$ cat src/rtl/ext_mem_pkg.sv
// Shared constants, helpers and parameter legality check for the external
// SRAM controller (CPU word split into narrow RAM beats).
package ext_mem_pkg;

  // Direction of the current CPU access, taken straight from cpu_rnw.
  typedef enum logic {
    ACC_WRITE = 1'b0,
    ACC_READ  = 1'b1
  } acc_dir_e;

  localparam int CPB_MIN = 2;
  localparam int CPB_MAX = 8;

  // Ceiling log2 with a bounded loop so it stays a clean constant function.
  function automatic int clog2(input int value);
    int r;
    r = 0;
    for (int i = 0; i < 31; i++) begin
      if ((1 << i) < value) r = i + 1;
    end
    return r;
  endfunction

  // Width helper: a counter always needs at least one bit.
  function automatic int clog2_min1(input int value);
    return (clog2(value) < 1) ? 1 : clog2(value);
  endfunction

  // Number of RAM beats per CPU word.
  function automatic int calc_n(input int dsize, input int rsize);
    return dsize / rsize;
  endfunction

  // Width of the beat field appended to the RAM address.
  function automatic int calc_log2n(input int dsize, input int rsize);
    return clog2_min1(calc_n(dsize, rsize));
  endfunction

  // Clock cycles in one complete CPU access.
  function automatic int calc_total(input int dsize, input int rsize,
                                    input int cpb, input int reg_last);
    return calc_n(dsize, rsize) * cpb + reg_last;
  endfunction

  // True when the parameter set describes a buildable controller.
  function automatic bit params_legal(input int dsize, input int rsize,
                                      input int asize, input int rasize,
                                      input int cpb, input int reg_last);
    bit ok;
    ok = 1'b1;
    if (rsize <= 0 || dsize < rsize) ok = 1'b0;
    else if ((dsize % rsize) != 0) ok = 1'b0;
    else begin
      if (rasize <= calc_log2n(dsize, rsize)) ok = 1'b0;
      if (asize < rasize - calc_log2n(dsize, rsize)) ok = 1'b0;
    end
    if (cpb < CPB_MIN || cpb > CPB_MAX) ok = 1'b0;
    if (reg_last != 0 && reg_last != 1) ok = 1'b0;
    return ok;
  endfunction

endpackage

$ cat src/rtl/ext_mem_ctrl_if.sv
// CPU-side and RAM-side signal bundle of the external SRAM controller.
// Handshake: the CPU holds ext_cs_b low (with address, direction and write
// data stable) until it samples cpu_clken high on a rising clock edge; that
// edge completes the access and read data on ext_dout is valid in that same
// clken-high cycle. If ext_cs_b is still low on the following cycle a new
// access begins immediately.
interface ext_mem_ctrl_if #(
  parameter int DSIZE  = 32,
  parameter int RSIZE  = 16,
  parameter int ASIZE  = 20,
  parameter int RASIZE = 18
);
  logic              ext_cs_b;
  logic              cpu_rnw;
  logic              cpu_clken;
  logic [ASIZE-1:0]  cpu_addr;
  logic [DSIZE-1:0]  cpu_dout;
  logic [DSIZE-1:0]  ext_dout;
  logic              ram_cs_b;
  logic              ram_oe_b;
  logic              ram_we_b;
  logic [RASIZE-1:0] ram_addr;
  logic [RSIZE-1:0]  ram_data_in;
  logic [RSIZE-1:0]  ram_data_out;
  logic              ram_data_oe;

  // Environment side: the CPU core plus the SRAM pads.
  modport master (
    output ext_cs_b, cpu_rnw, cpu_addr, cpu_dout, ram_data_in,
    input  cpu_clken, ext_dout, ram_cs_b, ram_oe_b, ram_we_b, ram_addr,
           ram_data_out, ram_data_oe
  );

  // Controller side.
  modport slave (
    input  ext_cs_b, cpu_rnw, cpu_addr, cpu_dout, ram_data_in,
    output cpu_clken, ext_dout, ram_cs_b, ram_oe_b, ram_we_b, ram_addr,
           ram_data_out, ram_data_oe
  );
endinterface

$ cat src/rtl/ext_mem_seq.sv
// Access sequencer: cycle/phase/beat counters and the flop-driven RAM write
// strobe. The counters are exported so checkers can observe the sequence.
module ext_mem_seq
  import ext_mem_pkg::*;
#(
  parameter int N        = 2,
  parameter int CPB      = 2,
  parameter int REG_LAST = 0,
  parameter int BW       = 1,
  localparam int PW      = clog2_min1(CPB),
  localparam int CW      = clog2_min1(N * CPB + REG_LAST)
) (
  input  logic          clock_i,
  input  logic          reset_b_i,
  input  logic          ext_cs_b_i,
  input  logic          cpu_rnw_i,
  output logic [BW-1:0] beat_o,
  output logic [PW-1:0] phase_o,
  output logic [CW-1:0] cycle_o,
  output logic          last_cycle_o,
  output logic          beat_end_o,
  output logic          ram_we_b_o
);

  localparam int TOTAL       = N * CPB + REG_LAST;
  localparam int DATA_CYCLES = N * CPB;
  localparam logic [CW-1:0] LAST_C      = CW'(TOTAL - 1);
  localparam logic [CW-1:0] DATA_LAST_C = CW'(DATA_CYCLES - 1);
  localparam logic [PW-1:0] PHASE_LAST  = PW'(CPB - 1);
  localparam logic          HAS_EXTRA   = (REG_LAST != 0);

  logic [CW-1:0] cycle_q, cycle_d;
  logic [PW-1:0] phase_q, phase_d;
  logic [BW-1:0] beat_q, beat_d;
  logic          we_b_q, we_b_d;
  logic          active;
  logic          extra_d;
  logic          extra_q;

  // Next-state for the counters: run while selected or mid-access, hold
  // phase/beat through the registered-read extra cycle.
  always_comb begin
    active  = !ext_cs_b_i || (cycle_q != '0);
    cycle_d = cycle_q;
    phase_d = phase_q;
    beat_d  = beat_q;
    if (active) begin
      if (cycle_q == LAST_C) begin
        cycle_d = '0;
        phase_d = '0;
        beat_d  = '0;
      end else begin
        cycle_d = cycle_q + 1'b1;
        if (cycle_q != DATA_LAST_C) begin
          if (phase_q == PHASE_LAST) begin
            phase_d = '0;
            beat_d  = beat_q + 1'b1;
          end else begin
            phase_d = phase_q + 1'b1;
          end
        end
      end
    end
  end

  // Write strobe is decided one cycle ahead so it can come straight from a
  // flop: low for every non-setup phase of a write beat, never in the extra
  // read cycle, and high as soon as the CPU is not selecting a write.
  always_comb begin
    extra_d = HAS_EXTRA && (cycle_d == LAST_C);
    we_b_d  = !(!ext_cs_b_i && !cpu_rnw_i && (phase_d != '0) && !extra_d);
  end

  // Counter and strobe registers; reset abandons any access in flight.
  always_ff @(posedge clock_i) begin
    if (!reset_b_i) begin
      cycle_q <= '0;
      phase_q <= '0;
      beat_q  <= '0;
      we_b_q  <= 1'b1;
    end else begin
      cycle_q <= cycle_d;
      phase_q <= phase_d;
      beat_q  <= beat_d;
      we_b_q  <= we_b_d;
    end
  end

  // Observable state and per-cycle qualifiers for the datapath.
  always_comb begin
    extra_q      = HAS_EXTRA && (cycle_q == LAST_C);
    beat_o       = beat_q;
    phase_o      = phase_q;
    cycle_o      = cycle_q;
    last_cycle_o = (cycle_q == LAST_C);
    beat_end_o   = active && (phase_q == PHASE_LAST) && !extra_q;
    ram_we_b_o   = we_b_q;
  end

endmodule

$ cat src/rtl/ext_mem_ctrl.sv
// External SRAM controller: splits one CPU word access into N narrow RAM
// beats (least-significant first), stalls the CPU until the final cycle and
// assembles read data from per-beat lanes.
module ext_mem_ctrl
  import ext_mem_pkg::*;
#(
  parameter int DSIZE    = 32,
  parameter int RSIZE    = 16,
  parameter int ASIZE    = 20,
  parameter int RASIZE   = 18,
  parameter int CPB      = 2,
  parameter int REG_LAST = 0
) (
  input  logic           clock,
  input  logic           reset_b,
  ext_mem_ctrl_if.slave  bus
);

  localparam int N     = calc_n(DSIZE, RSIZE);
  localparam int LOG2N = calc_log2n(DSIZE, RSIZE);
  localparam int TOTAL = calc_total(DSIZE, RSIZE, CPB, REG_LAST);
  localparam int PW    = clog2_min1(CPB);
  localparam int CW    = clog2_min1(TOTAL);
  localparam logic [LOG2N-1:0] BEAT_LAST = LOG2N'(N - 1);

  if (!params_legal(DSIZE, RSIZE, ASIZE, RASIZE, CPB, REG_LAST)) begin : g_param_check
    $error("ext_mem_ctrl: illegal DSIZE/RSIZE/ASIZE/RASIZE/CPB/REG_LAST combination");
  end

  logic [LOG2N-1:0] beat;
  logic [PW-1:0]    phase;
  logic [CW-1:0]    cycle;
  logic             last_cycle;
  logic             beat_end;
  logic             we_b;
  logic             capture;
  acc_dir_e         dir;
  logic [RSIZE-1:0] lane_q [N];
  logic [DSIZE-1:0] rdata;
  logic [RSIZE-1:0] wdata;
  logic             unused_bits;

  ext_mem_seq #(
    .N        (N),
    .CPB      (CPB),
    .REG_LAST (REG_LAST),
    .BW       (LOG2N)
  ) u_seq (
    .clock_i      (clock),
    .reset_b_i    (reset_b),
    .ext_cs_b_i   (bus.ext_cs_b),
    .cpu_rnw_i    (bus.cpu_rnw),
    .beat_o       (beat),
    .phase_o      (phase),
    .cycle_o      (cycle),
    .last_cycle_o (last_cycle),
    .beat_end_o   (beat_end),
    .ram_we_b_o   (we_b)
  );

  // Upper CPU address bits are outside the RAM; phase/cycle are only exported
  // for observation.
  assign unused_bits = ^{bus.cpu_addr, phase, cycle};

  assign dir = acc_dir_e'(bus.cpu_rnw);

  // Stall until the final cycle; during reset the enable tracks ext_cs_b.
  assign bus.cpu_clken   = bus.ext_cs_b | (reset_b & last_cycle);
  assign bus.ram_cs_b    = bus.ext_cs_b;
  assign bus.ram_oe_b    = !bus.cpu_rnw;
  assign bus.ram_data_oe = !bus.cpu_rnw && !bus.ext_cs_b;
  assign bus.ram_we_b    = we_b;

  // RAM address: CPU word address with the beat number as the low field.
  if (N == 1) begin : g_addr_single
    assign bus.ram_addr = bus.cpu_addr[RASIZE-1:0];
  end else begin : g_addr_multi
    assign bus.ram_addr = {bus.cpu_addr[RASIZE-LOG2N-1:0], beat};
  end

  // Select the write-data slice belonging to the current beat.
  always_comb begin
    wdata = '0;
    for (int i = 0; i < N; i++) begin
      if (beat == LOG2N'(i)) wdata = bus.cpu_dout[i*RSIZE +: RSIZE];
    end
  end
  assign bus.ram_data_out = wdata;

  // Capture on the last phase of each read beat; the final beat is only
  // registered when the read path is fully registered.
  assign capture = beat_end && (dir == ACC_READ) && !bus.ext_cs_b &&
                   ((REG_LAST != 0) || (beat != BEAT_LAST));

  // Read lanes hold their contents between accesses.
  always_ff @(posedge clock) begin
    if (!reset_b) begin
      for (int i = 0; i < N; i++) lane_q[i] <= '0;
    end else if (capture) begin
      lane_q[beat] <= bus.ram_data_in;
    end
  end

  // Assemble the CPU read word; the top slice bypasses the lanes unless the
  // final beat is registered.
  always_comb begin
    rdata = '0;
    for (int i = 0; i < N - 1; i++) rdata[i*RSIZE +: RSIZE] = lane_q[i];
    rdata[(N-1)*RSIZE +: RSIZE] = (REG_LAST != 0) ? lane_q[N-1] : bus.ram_data_in;
  end
  assign bus.ext_dout = rdata;

endmodule
$ cat src/flat_wrapper.sv
// flat-port wrapper written by rule: the top's interface ports become plain ports
module ext_mem_ctrl_flat import ext_mem_pkg::*;
#(
  parameter int DSIZE    = 32,
  parameter int RSIZE    = 16,
  parameter int ASIZE    = 20,
  parameter int RASIZE   = 18,
  parameter int CPB      = 2,
  parameter int REG_LAST = 0
)
  (clock, reset_b, bus_ext_cs_b, bus_cpu_rnw, bus_cpu_addr, bus_cpu_dout, bus_ram_data_in, bus_cpu_clken, bus_ext_dout, bus_ram_cs_b, bus_ram_oe_b, bus_ram_we_b, bus_ram_addr, bus_ram_data_out, bus_ram_data_oe);
  ext_mem_ctrl_if #(.DSIZE(DSIZE), .RSIZE(RSIZE), .ASIZE(ASIZE), .RASIZE(RASIZE)) bus_i ();
  input  logic clock;
  input  logic reset_b;
  input wire logic [$bits(bus_i.ext_cs_b)-1:0] bus_ext_cs_b;
  input wire logic [$bits(bus_i.cpu_rnw)-1:0] bus_cpu_rnw;
  input wire logic [$bits(bus_i.cpu_addr)-1:0] bus_cpu_addr;
  input wire logic [$bits(bus_i.cpu_dout)-1:0] bus_cpu_dout;
  input wire logic [$bits(bus_i.ram_data_in)-1:0] bus_ram_data_in;
  output wire logic [$bits(bus_i.cpu_clken)-1:0] bus_cpu_clken;
  output wire logic [$bits(bus_i.ext_dout)-1:0] bus_ext_dout;
  output wire logic [$bits(bus_i.ram_cs_b)-1:0] bus_ram_cs_b;
  output wire logic [$bits(bus_i.ram_oe_b)-1:0] bus_ram_oe_b;
  output wire logic [$bits(bus_i.ram_we_b)-1:0] bus_ram_we_b;
  output wire logic [$bits(bus_i.ram_addr)-1:0] bus_ram_addr;
  output wire logic [$bits(bus_i.ram_data_out)-1:0] bus_ram_data_out;
  output wire logic [$bits(bus_i.ram_data_oe)-1:0] bus_ram_data_oe;
  assign bus_i.ext_cs_b = bus_ext_cs_b;
  assign bus_i.cpu_rnw = bus_cpu_rnw;
  assign bus_i.cpu_addr = bus_cpu_addr;
  assign bus_i.cpu_dout = bus_cpu_dout;
  assign bus_i.ram_data_in = bus_ram_data_in;
  assign bus_cpu_clken = bus_i.cpu_clken;
  assign bus_ext_dout = bus_i.ext_dout;
  assign bus_ram_cs_b = bus_i.ram_cs_b;
  assign bus_ram_oe_b = bus_i.ram_oe_b;
  assign bus_ram_we_b = bus_i.ram_we_b;
  assign bus_ram_addr = bus_i.ram_addr;
  assign bus_ram_data_out = bus_i.ram_data_out;
  assign bus_ram_data_oe = bus_i.ram_data_oe;
  ext_mem_ctrl #(.DSIZE(DSIZE), .RSIZE(RSIZE), .ASIZE(ASIZE), .RASIZE(RASIZE), .CPB(CPB), .REG_LAST(REG_LAST)) u_core (.clock(clock), .reset_b(reset_b), .bus(bus_i));
endmodule
$ cat config.mk
export PLATFORM = ihp-sg13g2
export DESIGN_NAME = ext_mem_ctrl_flat
export DESIGN_NICKNAME = d
export VERILOG_FILES = /design/src/rtl/ext_mem_pkg.sv /design/src/rtl/ext_mem_ctrl_if.sv /design/src/rtl/ext_mem_seq.sv /design/src/rtl/ext_mem_ctrl.sv /design/src/flat_wrapper.sv
export SDC_FILE = /design/constraint.sdc
export NUM_CORES = 1
export LEC_CHECK = 0
export ABC_AREA = 1
export BUFFER_PORTS_ARGS = -buffer_cell sg13g2_buf_2
export CAP_MARGIN = 10
export CORE_UTILIZATION = 39
export DETAILED_ROUTE_END_ITERATION = 10
export PLACE_DENSITY = 0.84
export RECOVER_POWER = 25
export SETUP_SLACK_MARGIN = 0.02
export SLEW_MARGIN = 20
export SYNTH_ARGS = -nofsm -noshare
export SYNTH_HDL_FRONTEND = slang
export SYNTH_HIERARCHICAL = 1
export SYNTH_SLANG_ARGS = --single-unit
export TNS_END_PERCENT = 30
$ cat constraint.sdc
create_clock -name clock -period 1.15 [get_ports clock]
set_input_delay 0 -clock clock [delete_from_list [all_inputs] [get_ports clock]]
set_output_delay 0 -clock clock [all_outputs]
set_load 0.01 [all_outputs]
# Word-level counts from Yosys, hierarchy flattened

Memory sizes are Yosys's and may differ from the RTL's.
Index checks and enable logic that the tools add are counted.

Register bits: 5
Memory bits (writable): 32
Word-level logic and storage cells: 44
Memories: 1

Bitwise operators: 3
Reduce and logical (&&, ||, !) cells: 15
Multiplexer cells: 16
Eq/ne operators: 2
Add/subtract/negate cells: 3

Memory list:

| memory        | words | width | rd ports | clocked after Yosys merged registers in | write ports | RTL line           | RTL |
|---|---|---|---|---|---|---|---|
| u_core.lane_q | 2     | 16    | 1        | 0                                       | 2           | ext_mem_ctrl.sv:38 | `logic [RSIZE-1:0] lane_q [N];` |

Operators by type and width:

| kind                  | count |
|---|---|
| $mux W16              | 2 |
| $reduce_or A16 Y1     | 1 |
| $mux W1               | 13 |
| $logic_and A1 B1 Y1   | 6 |
| $reduce_bool A2 Y1    | 3 |
| $logic_not A1 Y1      | 3 |
| $reduce_and A3 Y1     | 1 |
| $add A1 B1 Y1 const B | 2 |
| $add A2 B1 Y2 const B | 1 |
| $eq A2 B2 Y1 const B  | 1 |
| $mux W2               | 1 |
| $ne A2 B2 Y1 const B  | 1 |
| $and A1 B1 Y1         | 1 |
| $logic_or A1 B1 Y1    | 1 |
| $not A1 Y1            | 1 |
| $or A1 B1 Y1          | 1 |

# Depth between registers and ports, before layout

Gate-level depths: netlist of run 1.

Depth in word-level cells: 11
Depth in mapped cells: 11

# By module

Netlist of run 1, hierarchy kept.

Modules (own cells, without submodules):

| module       | instances | seq. area each (sq um) | area an instance (sq um) | cells an instance |
|---|---|---|---|---|
| ext_mem_ctrl | 1         | 783.8                  | 1916.0                   | 132 |
| ext_mem_seq  | 1         | 244.9                  | 431.8                    | 27 |

# Least setup slack after synthesis of run 1

Ideal clock, no wire load.

Path kind: register -> register
Start point: register u_core.u_seq.cycle_q[0], in the netlist u_core/u_seq/cycle_o[0]
End point: memory u_core.lane_q[0][0]
Stages on the path, launching flop included: 12
Slack: 0.187 ns
Arrival time: 0.843 ns
Setup time: 0.120 ns
Data required time: 1.030 ns
Path through: dfrbpq_1 > nor2_2 > nand2_2 > nand2_2 > inv_2 > nand2_2 > nor2b_2 > buf_2 > nand2_2 > buf_4 > nand3_1 > nand2_1

RTL lines:

| what                   | RTL line           | RTL |
|---|---|---|
| start, declared        | ext_mem_seq.sv:32  | `logic [CW-1:0] cycle_q, cycle_d;` |
| start signal, assigned | ext_mem_seq.sv:82  | `cycle_q <= cycle_d;` |
| end, declared          | ext_mem_ctrl.sv:38 |  |

==> metrics.md, run 1 <==
| Metric | Value |
|---|---|
| Avg Vias per Cell | `4.751` |
| Synth Flop Type | `dfrbpq_1` |
| Worst skew pair latency | `0.19 ns` |
| Crit path time final | `1.005 ns` |
| Yosys top cell area share | `43.82%` |
| Post-synthesis compound-gate area fraction | `0.5410%` |
| Clock Skews | `0.003435 ns` |
| Inserted Diodes | `0` |
| Die X-Extent | `112.6 um` |
| Detail Placement HPWL | `5375 um` |
| CTS H-tree depth | `2` |
| Synthesized instance count | `159` |
| Setup WS pre-CTS | `0.08099 ns` |
| Critical path type | `register to register` |
| Endpoints failing hold | `0` |
| Slew headroom | `91.99%` |
| Final Cycle Share | `87.43%` |
| Inst Count DP | `250` |
| CTS Buf Count | `5` |
| Mux cell area share after synthesis | `12.36%` |
| Mapped Area | `2348 um^2` |
| Vias in the first global route | `1309` |
| Xor/xnor share of the synthesized area | `0%` |
| Final setup TNS | `0 ns` |
| Max_cap viols | `0` |
| Final Instance Count excl. Fillers | `277` |
| Largest net degree at the start of global routing | `9` |
| Initial Util | `40.19%` |
| Max-fanout violation count | `0` |
| Peak Freq | `994.6 MHz` |
| Post-synth top cells | `buf_1 (35), nand3_1 (34), dfrbpq_1 (21)` |
| Grt ovf | `0` |
| Avg Inst Size Synth | `14.77 um^2` |
| Fin nets | `348` |
| Critical path startpoint category | `register` |
| Share of cells above drive strength 1 | `43.68%` |
| IO buf count | `105` |
| Worst min path class | `input pin to output pin` |
| Antenna violations before repair | `0` |
| Power Total | `1.742 mW` |
| CTS tree | `done` |
| Initial DRC count | `58` |
| Area grow syn2layout | `50.77%` |
| Ports | `143` |
| Status | `completed` |
| Pins over their slew limit | `0` |
| Clock buffer depth | `2` |
| Worst EP required | `1.22 ns` |
| Crit. End Element | `register` |
| Final worst slack | `0.1446 ns` |
| Ys Warns | `5` |
| Synthesized flop and latch total | `21` |
| Synth area leader | `dfrbpq_1` |
| Drt drc | `0` |
| CP max FO | `6` |
| Pre-Repair DR Iteration Count | `4` |
| Share of the yosys chip area belonging to registers | `43.82%` |
| Main combinational cell family by area after synthesis | `simple AND/OR/NAND/NOR gates` |
| Fraction of the mapped netlist area in simple logic gates | `25.66%` |
| Leak | `172.0 nW` |
| Root Buffer | `buf_4` |
| RSZ-0062 raised after global routing | `false` |
| Pwr/cell area | `492.1 nW/um^2` |
| Tapcells | `0` |
| Die ar. | `12680 um^2` |
| Vias | `1316` |
| Measured slew at the worst slew-check pin | `0.2008 ns` |
| Routability cong. | `0.5624` |
| Critical Path AT | `1.07 ns` |
| Drt total wl | `6584 um` |
| Routed len/inst | `23.77 um` |
| Synth cell types | `19` |
| Setup violators final | `0` |
| Core area | `5842 um^2` |
| Total track usage | `6.958%` |
| Rows | `20` |
| Largest cells by area after synthesis | `dfrbpq_1 (44%), nand3_1 (13%), mux2_1 (12%)` |
| Clk sinks | `21` |
| Die Y | `112.6 um` |
| DRT antenna net count | `0` |
| First-pass GRT wire length | `9345 um` |
| Peak VDD IR | `2.799 mV` |
| Most common cell in the synthesized netlist | `buf_1` |
| CTS clk-pin slew, worst paths | `0.04 ns` |
[per-layer routing]
metal | routed length [um] | up-vias | global-route usage, %
Metal5 | 0 | - | 0
Metal2 | 4135 | 572 | 20.28
Metal3 | 2352 | 29 | 8.841
Metal4 | 96 | 0 | 0.1910
Metal1 | - | 715 | -
[sequential cells by signal (all words and copies together), names as in the netlist]
name,count
u_core/u_seq/cycle_o,2
u_core/lane_q,16
u_core/u_seq/phase_o,1
u_core/u_seq/beat_o,1
u_core/u_seq/ram_we_b_o,1
[cell type report]
cell class,count,area (um^2)
inverters,8,47.17
tie cells,21,152.4
multi-input cells,85,905.4
flip-flops and latches,21,1031
fillers,305,2302
clock inverters,3,16.33
repair buffers,134,1315
clock buffers,5,72.58
[critical path: stages (launching register included)]
cell      delay [ns]
dfrbpq_2        0.20
nor2_2          0.05
nand2_2         0.05
nand2_2         0.08
inv_2           0.05
nand2_2         0.05
nor2b_2         0.10
nand2_2         0.10
buf_4           0.11
nand3_1         0.04
nand2_1         0.05
[stage by stage]
| stage | util [%] | hold WS [ns] | cell area, um^2 |
|---|---|---|---|
| 2_1_floorplan | - | 0.03531 | 2486 |
| 3_3_place_gp | 54.32 | 0.00004008 | 3173 |
| 3_5_place_dp | 54.32 | 0.00004008 | 3173 |
| 4_1_cts | 60.31 | 0.00004008 | 3524 |
| 5_1_grt | 60.59 | 0.00006718 | 3540 |
| 6_report | 60.59 | 0.000008251 | 3540 |
[placed cells by master, fill, tap and decap left out]
cell,count
nor2b_1,1
buf_2,101
nand3_1,34
buf_4,7
nand2_2,5
nor3_2,1
nand2_1,18
dfrbpq_2,1
nor2_2,3
a21o_1,1
mux2_1,16
nor3_1,1
nor2b_2,1
dfrbpq_1,20
inv_2,2
inv_1,9
dlygate4sd3_1,16
nor2_1,4
buf_1,15
tiehi,21
[logic make-up after synthesis]
family	after synthesis
simple gates	68
compound gates	1
buf+inv	51
other cells	2
mux	16
flops	21
[timing repair]
action,4_1_cts,5_1_grt
gates resized for setup,0,3
endpoints found under the hold margin,16,0
hold buffers,16,0
setup buffers,0,3
setup endpoints to repair,0,14
[path summary, 6_finish.rpt]
check | start | end | slack [ns] | cells past startpoint
setup / recovery | u_core/u_seq/cycle_o[0] | u_core/lane_q[0][7] | 0.14 | 10
hold / removal | bus_cpu_addr[9] | bus_ram_addr[10] | 0.000008 | 0
setup reg to reg | u_core/u_seq/cycle_o[0] | u_core/lane_q[0][7] | 0.14 | 10
hold reg to reg | u_core/u_seq/cycle_o[0] | u_core/u_seq/cycle_o[0] | 0.29 | 1
[power breakdown]
group / internal [mW] / switching, mW / total [mW]
registers: 1.02 / 0.0152 / 1.04
clock network: 0.168 / 0.161 / 0.328
logic: 0.206 / 0.167 / 0.374
total: 1.40 / 0.343 / 1.74
Note: power is estimated with default switching activity, not from simulation.
==> inputs of run 2 (changes only) <==
Settings changed: CORE_ASPECT_RATIO set to 0.9.
==> metrics.md, run 2 (same netlist as run 1, synthesis figures left out) <==
| Metric | Value |
|---|---|
| Drt total wl | `6439 um` |
| Final Cycle Share | `93.06%` |
| Status | `completed` |
| Final worst slack | `0.07982 ns` |
| Switching pwr | `0.3460 mW` |
| Final Instance Count excl. Fillers | `275` |
| Antenna violations before repair | `0` |
| First-pass GRT wire length | `9554 um` |
| Total track usage | `6.881%` |
| Largest net degree at the start of global routing | `9` |
| Setup violators final | `0` |
| Die X-Extent | `116.8 um` |
| Reg-to-reg startpoint | `u_core/u_seq/cycle_o[0]` |
| Avg Vias per Cell | `4.498` |
| Core area | `5826 um^2` |
| Worst EP required | `1.22 ns` |
| Critical path startpoint category | `register` |
| Most common cell after layout, fill and taps aside | `buf_2` |
| Setup WS pre-CTS | `0.07424 ns` |
| Clock power share | `19.2%` |
| Routed len/inst | `23.41 um` |
| Most frequent cells in the layout | `buf_2 (103), nand3_1 (34), dfrbpq_1 (21), tiehi (21), nand2_1 (18)` |
| CTS H-tree depth | `2` |
| Drt drc | `0` |
| Worst skew pair latency | `0.19 ns` |
| Leak | `168.8 nW` |
| IO buf count | `105` |
| Clock buffer depth | `2` |
| Pwr/cell area | `497.3 nW/um^2` |
| Max_cap viols | `0` |
| CTS clk-pin slew, worst paths | `0.05 ns` |
| Power Total | `1.742 mW` |
| Crit. End Element | `register` |
| Initial Util | `40.30%` |
| Critical Path Most Common Cell | `nand2_2` |
| Critical path type | `register to register` |
| Cells on Worst Hold Path | `0` |
| Slowest Stage Delay on Critical Path | `0.21 ns` |
| Inserted Diodes | `0` |
| Slew headroom | `92.60%` |
| Final setup TNS | `0 ns` |
| Initial DRC count | `63` |
| Inst Count DP | `252` |
| Worst min path class | `input pin to output pin` |
| Rows | `19` |
| Routability cong. | `0.5512` |
| DRT antenna net count | `0` |
| Routed wl Metal4 | `84 um` |
| CTS Buf Count | `5` |
| Cell Chain, Critical Path | `nor2_2 -> nand2_2 -> nand2_2 -> inv_2 -> nand2_2 -> nor2b_2 -> buf_2 -> buf_2 -> nand3_1 -> nand2_1` |
| Vias | `1237` |
| Fill count | `326` |
| CP max FO | `8` |
| Endpoints failing hold | `0` |
| Grt ovf | `0` |
| Switching share of power | `19.86%` |
| Share of cells above drive strength 1 | `43.64%` |
| RSZ-0062 raised after global routing | `false` |
| Crit path time final | `1.070 ns` |
| Die ar. | `12680 um^2` |
| Hold EP | `bus_ram_addr[16]` |
| Vias in the first global route | `1307` |
| Cell family with most CP delay | `simple AND/OR/NAND/NOR gates` |
| Clock Skews | `0.005724 ns` |
| Area grow syn2layout | `49.23%` |
| Pre-Repair DR Iteration Count | `4` |
| Setup bufs post-CTS | `0` |
| Register share of total power | `59.5%` |
| Max-fanout violation count | `0` |
| Pins over their slew limit | `0` |
| Die Y | `108.6 um` |
| WL Metal3 | `2392 um` |
| Peak VDD IR | `9.675 mV` |
| Combinational share of power | `21.3%` |
| Detail Placement HPWL | `5322 um` |
| Critical Path AT | `1.14 ns` |
| Ports | `143` |
| CTS tree | `done` |
| Int Power | `1.396 mW` |
| Clk sinks | `21` |
| Worst reg-to-reg path cell count | `10` |
| CP Buf/Inv Count | `3` |
| Worst flop-to-flop path endpoint | `u_core/lane_q[0][9]` |
| Routed Metal2 length | `3962 um` |
| Most flops, register | `u_core/lane_q` |
| Fin nets | `346` |
| Tapcells | `0` |
| Hold Startpoint | `bus_cpu_addr[15]` |
| Measured slew at the worst slew-check pin | `0.1854 ns` |
| Root Buffer | `buf_4` |
| Reg2reg setup slack | `0.08 ns` |
| Max reg flops | `16` |
| Peak Freq | `934.4 MHz` |
| Worst path slowest cell | `dfrbpq_1` |
-- run 2: worst max-delay path by stage --
stage,endpoint,slack [ns],from,depth (start not counted)
floorplan,u_core/lane_q[0][0],0.19,u_core/u_seq/cycle_o[0],11
global placement,u_core/lane_q[0][11],0.13,u_core/u_seq/cycle_o[0],10
detailed placement,u_core/lane_q[0][9],0.07,u_core/u_seq/cycle_o[0],10
CTS,u_core/lane_q[0][9],0.05,u_core/u_seq/cycle_o[0],10
global route,u_core/lane_q[0][9],0.02,u_core/u_seq/cycle_o[0],10
finish,u_core/lane_q[0][9],0.08,u_core/u_seq/cycle_o[0],10
-- run 2: what timing repair did --
action | in CTS | in global routing
hold buffers | 15 | 0
endpoints found under the hold margin | 15 | 0
endpoints found under the setup margin | 0 | 5
resized for setup | 0 | 1
-- run 2: layer usage --
layer / share of wire, % / track usage, % / vias up
Metal2: 62 / 19.35 / 509
Metal1: - / - / 711
Metal5: 0 / 0 / -
Metal3: 37 / 9.374 / 17
Metal4: 1.3 / 0.1488 / 0
-- run 2: area by class of cell --
type                            count  area, um^2  share of cell area (%)
Tie cell                           21       152.4                   4.350
Timing Repair Buffer              132        1281                   36.56
Inverter                            8       47.17                   1.346
Clock buffer                        5       72.58                   2.071
Sequential cell                    21        1029                   29.36
Clock inverter                      3       16.33                  0.4661
Multi-Input combinational cell     85       905.4                   25.84
-- run 2: stage by stage --
step | area (um^2) | utilization (%) | hold WS (ns)
3_5_place_dp | 3179 | 54.56 | 0.00004008
4_1_cts | 3513 | 60.29 | 0.00004008
6_report | 3504 | 60.14 | 0.000008250
2_1_floorplan | 2486 | - | 0.03531
3_3_place_gp | 3179 | 54.56 | 0.00004008
5_1_grt | 3504 | 60.14 | 0.00006744
-- run 2: power groups by stage --
stage | registers (mW) | logic, mW | clock network (mW)
floorplan | 1.05 | 0.205 | 0
global placement | 1.05 | 0.334 | 0
detailed placement | 1.05 | 0.341 | 0
CTS | 1.04 | 0.372 | 0.346
global route | 1.04 | 0.403 | 0.372
finish | 1.04 | 0.371 | 0.334
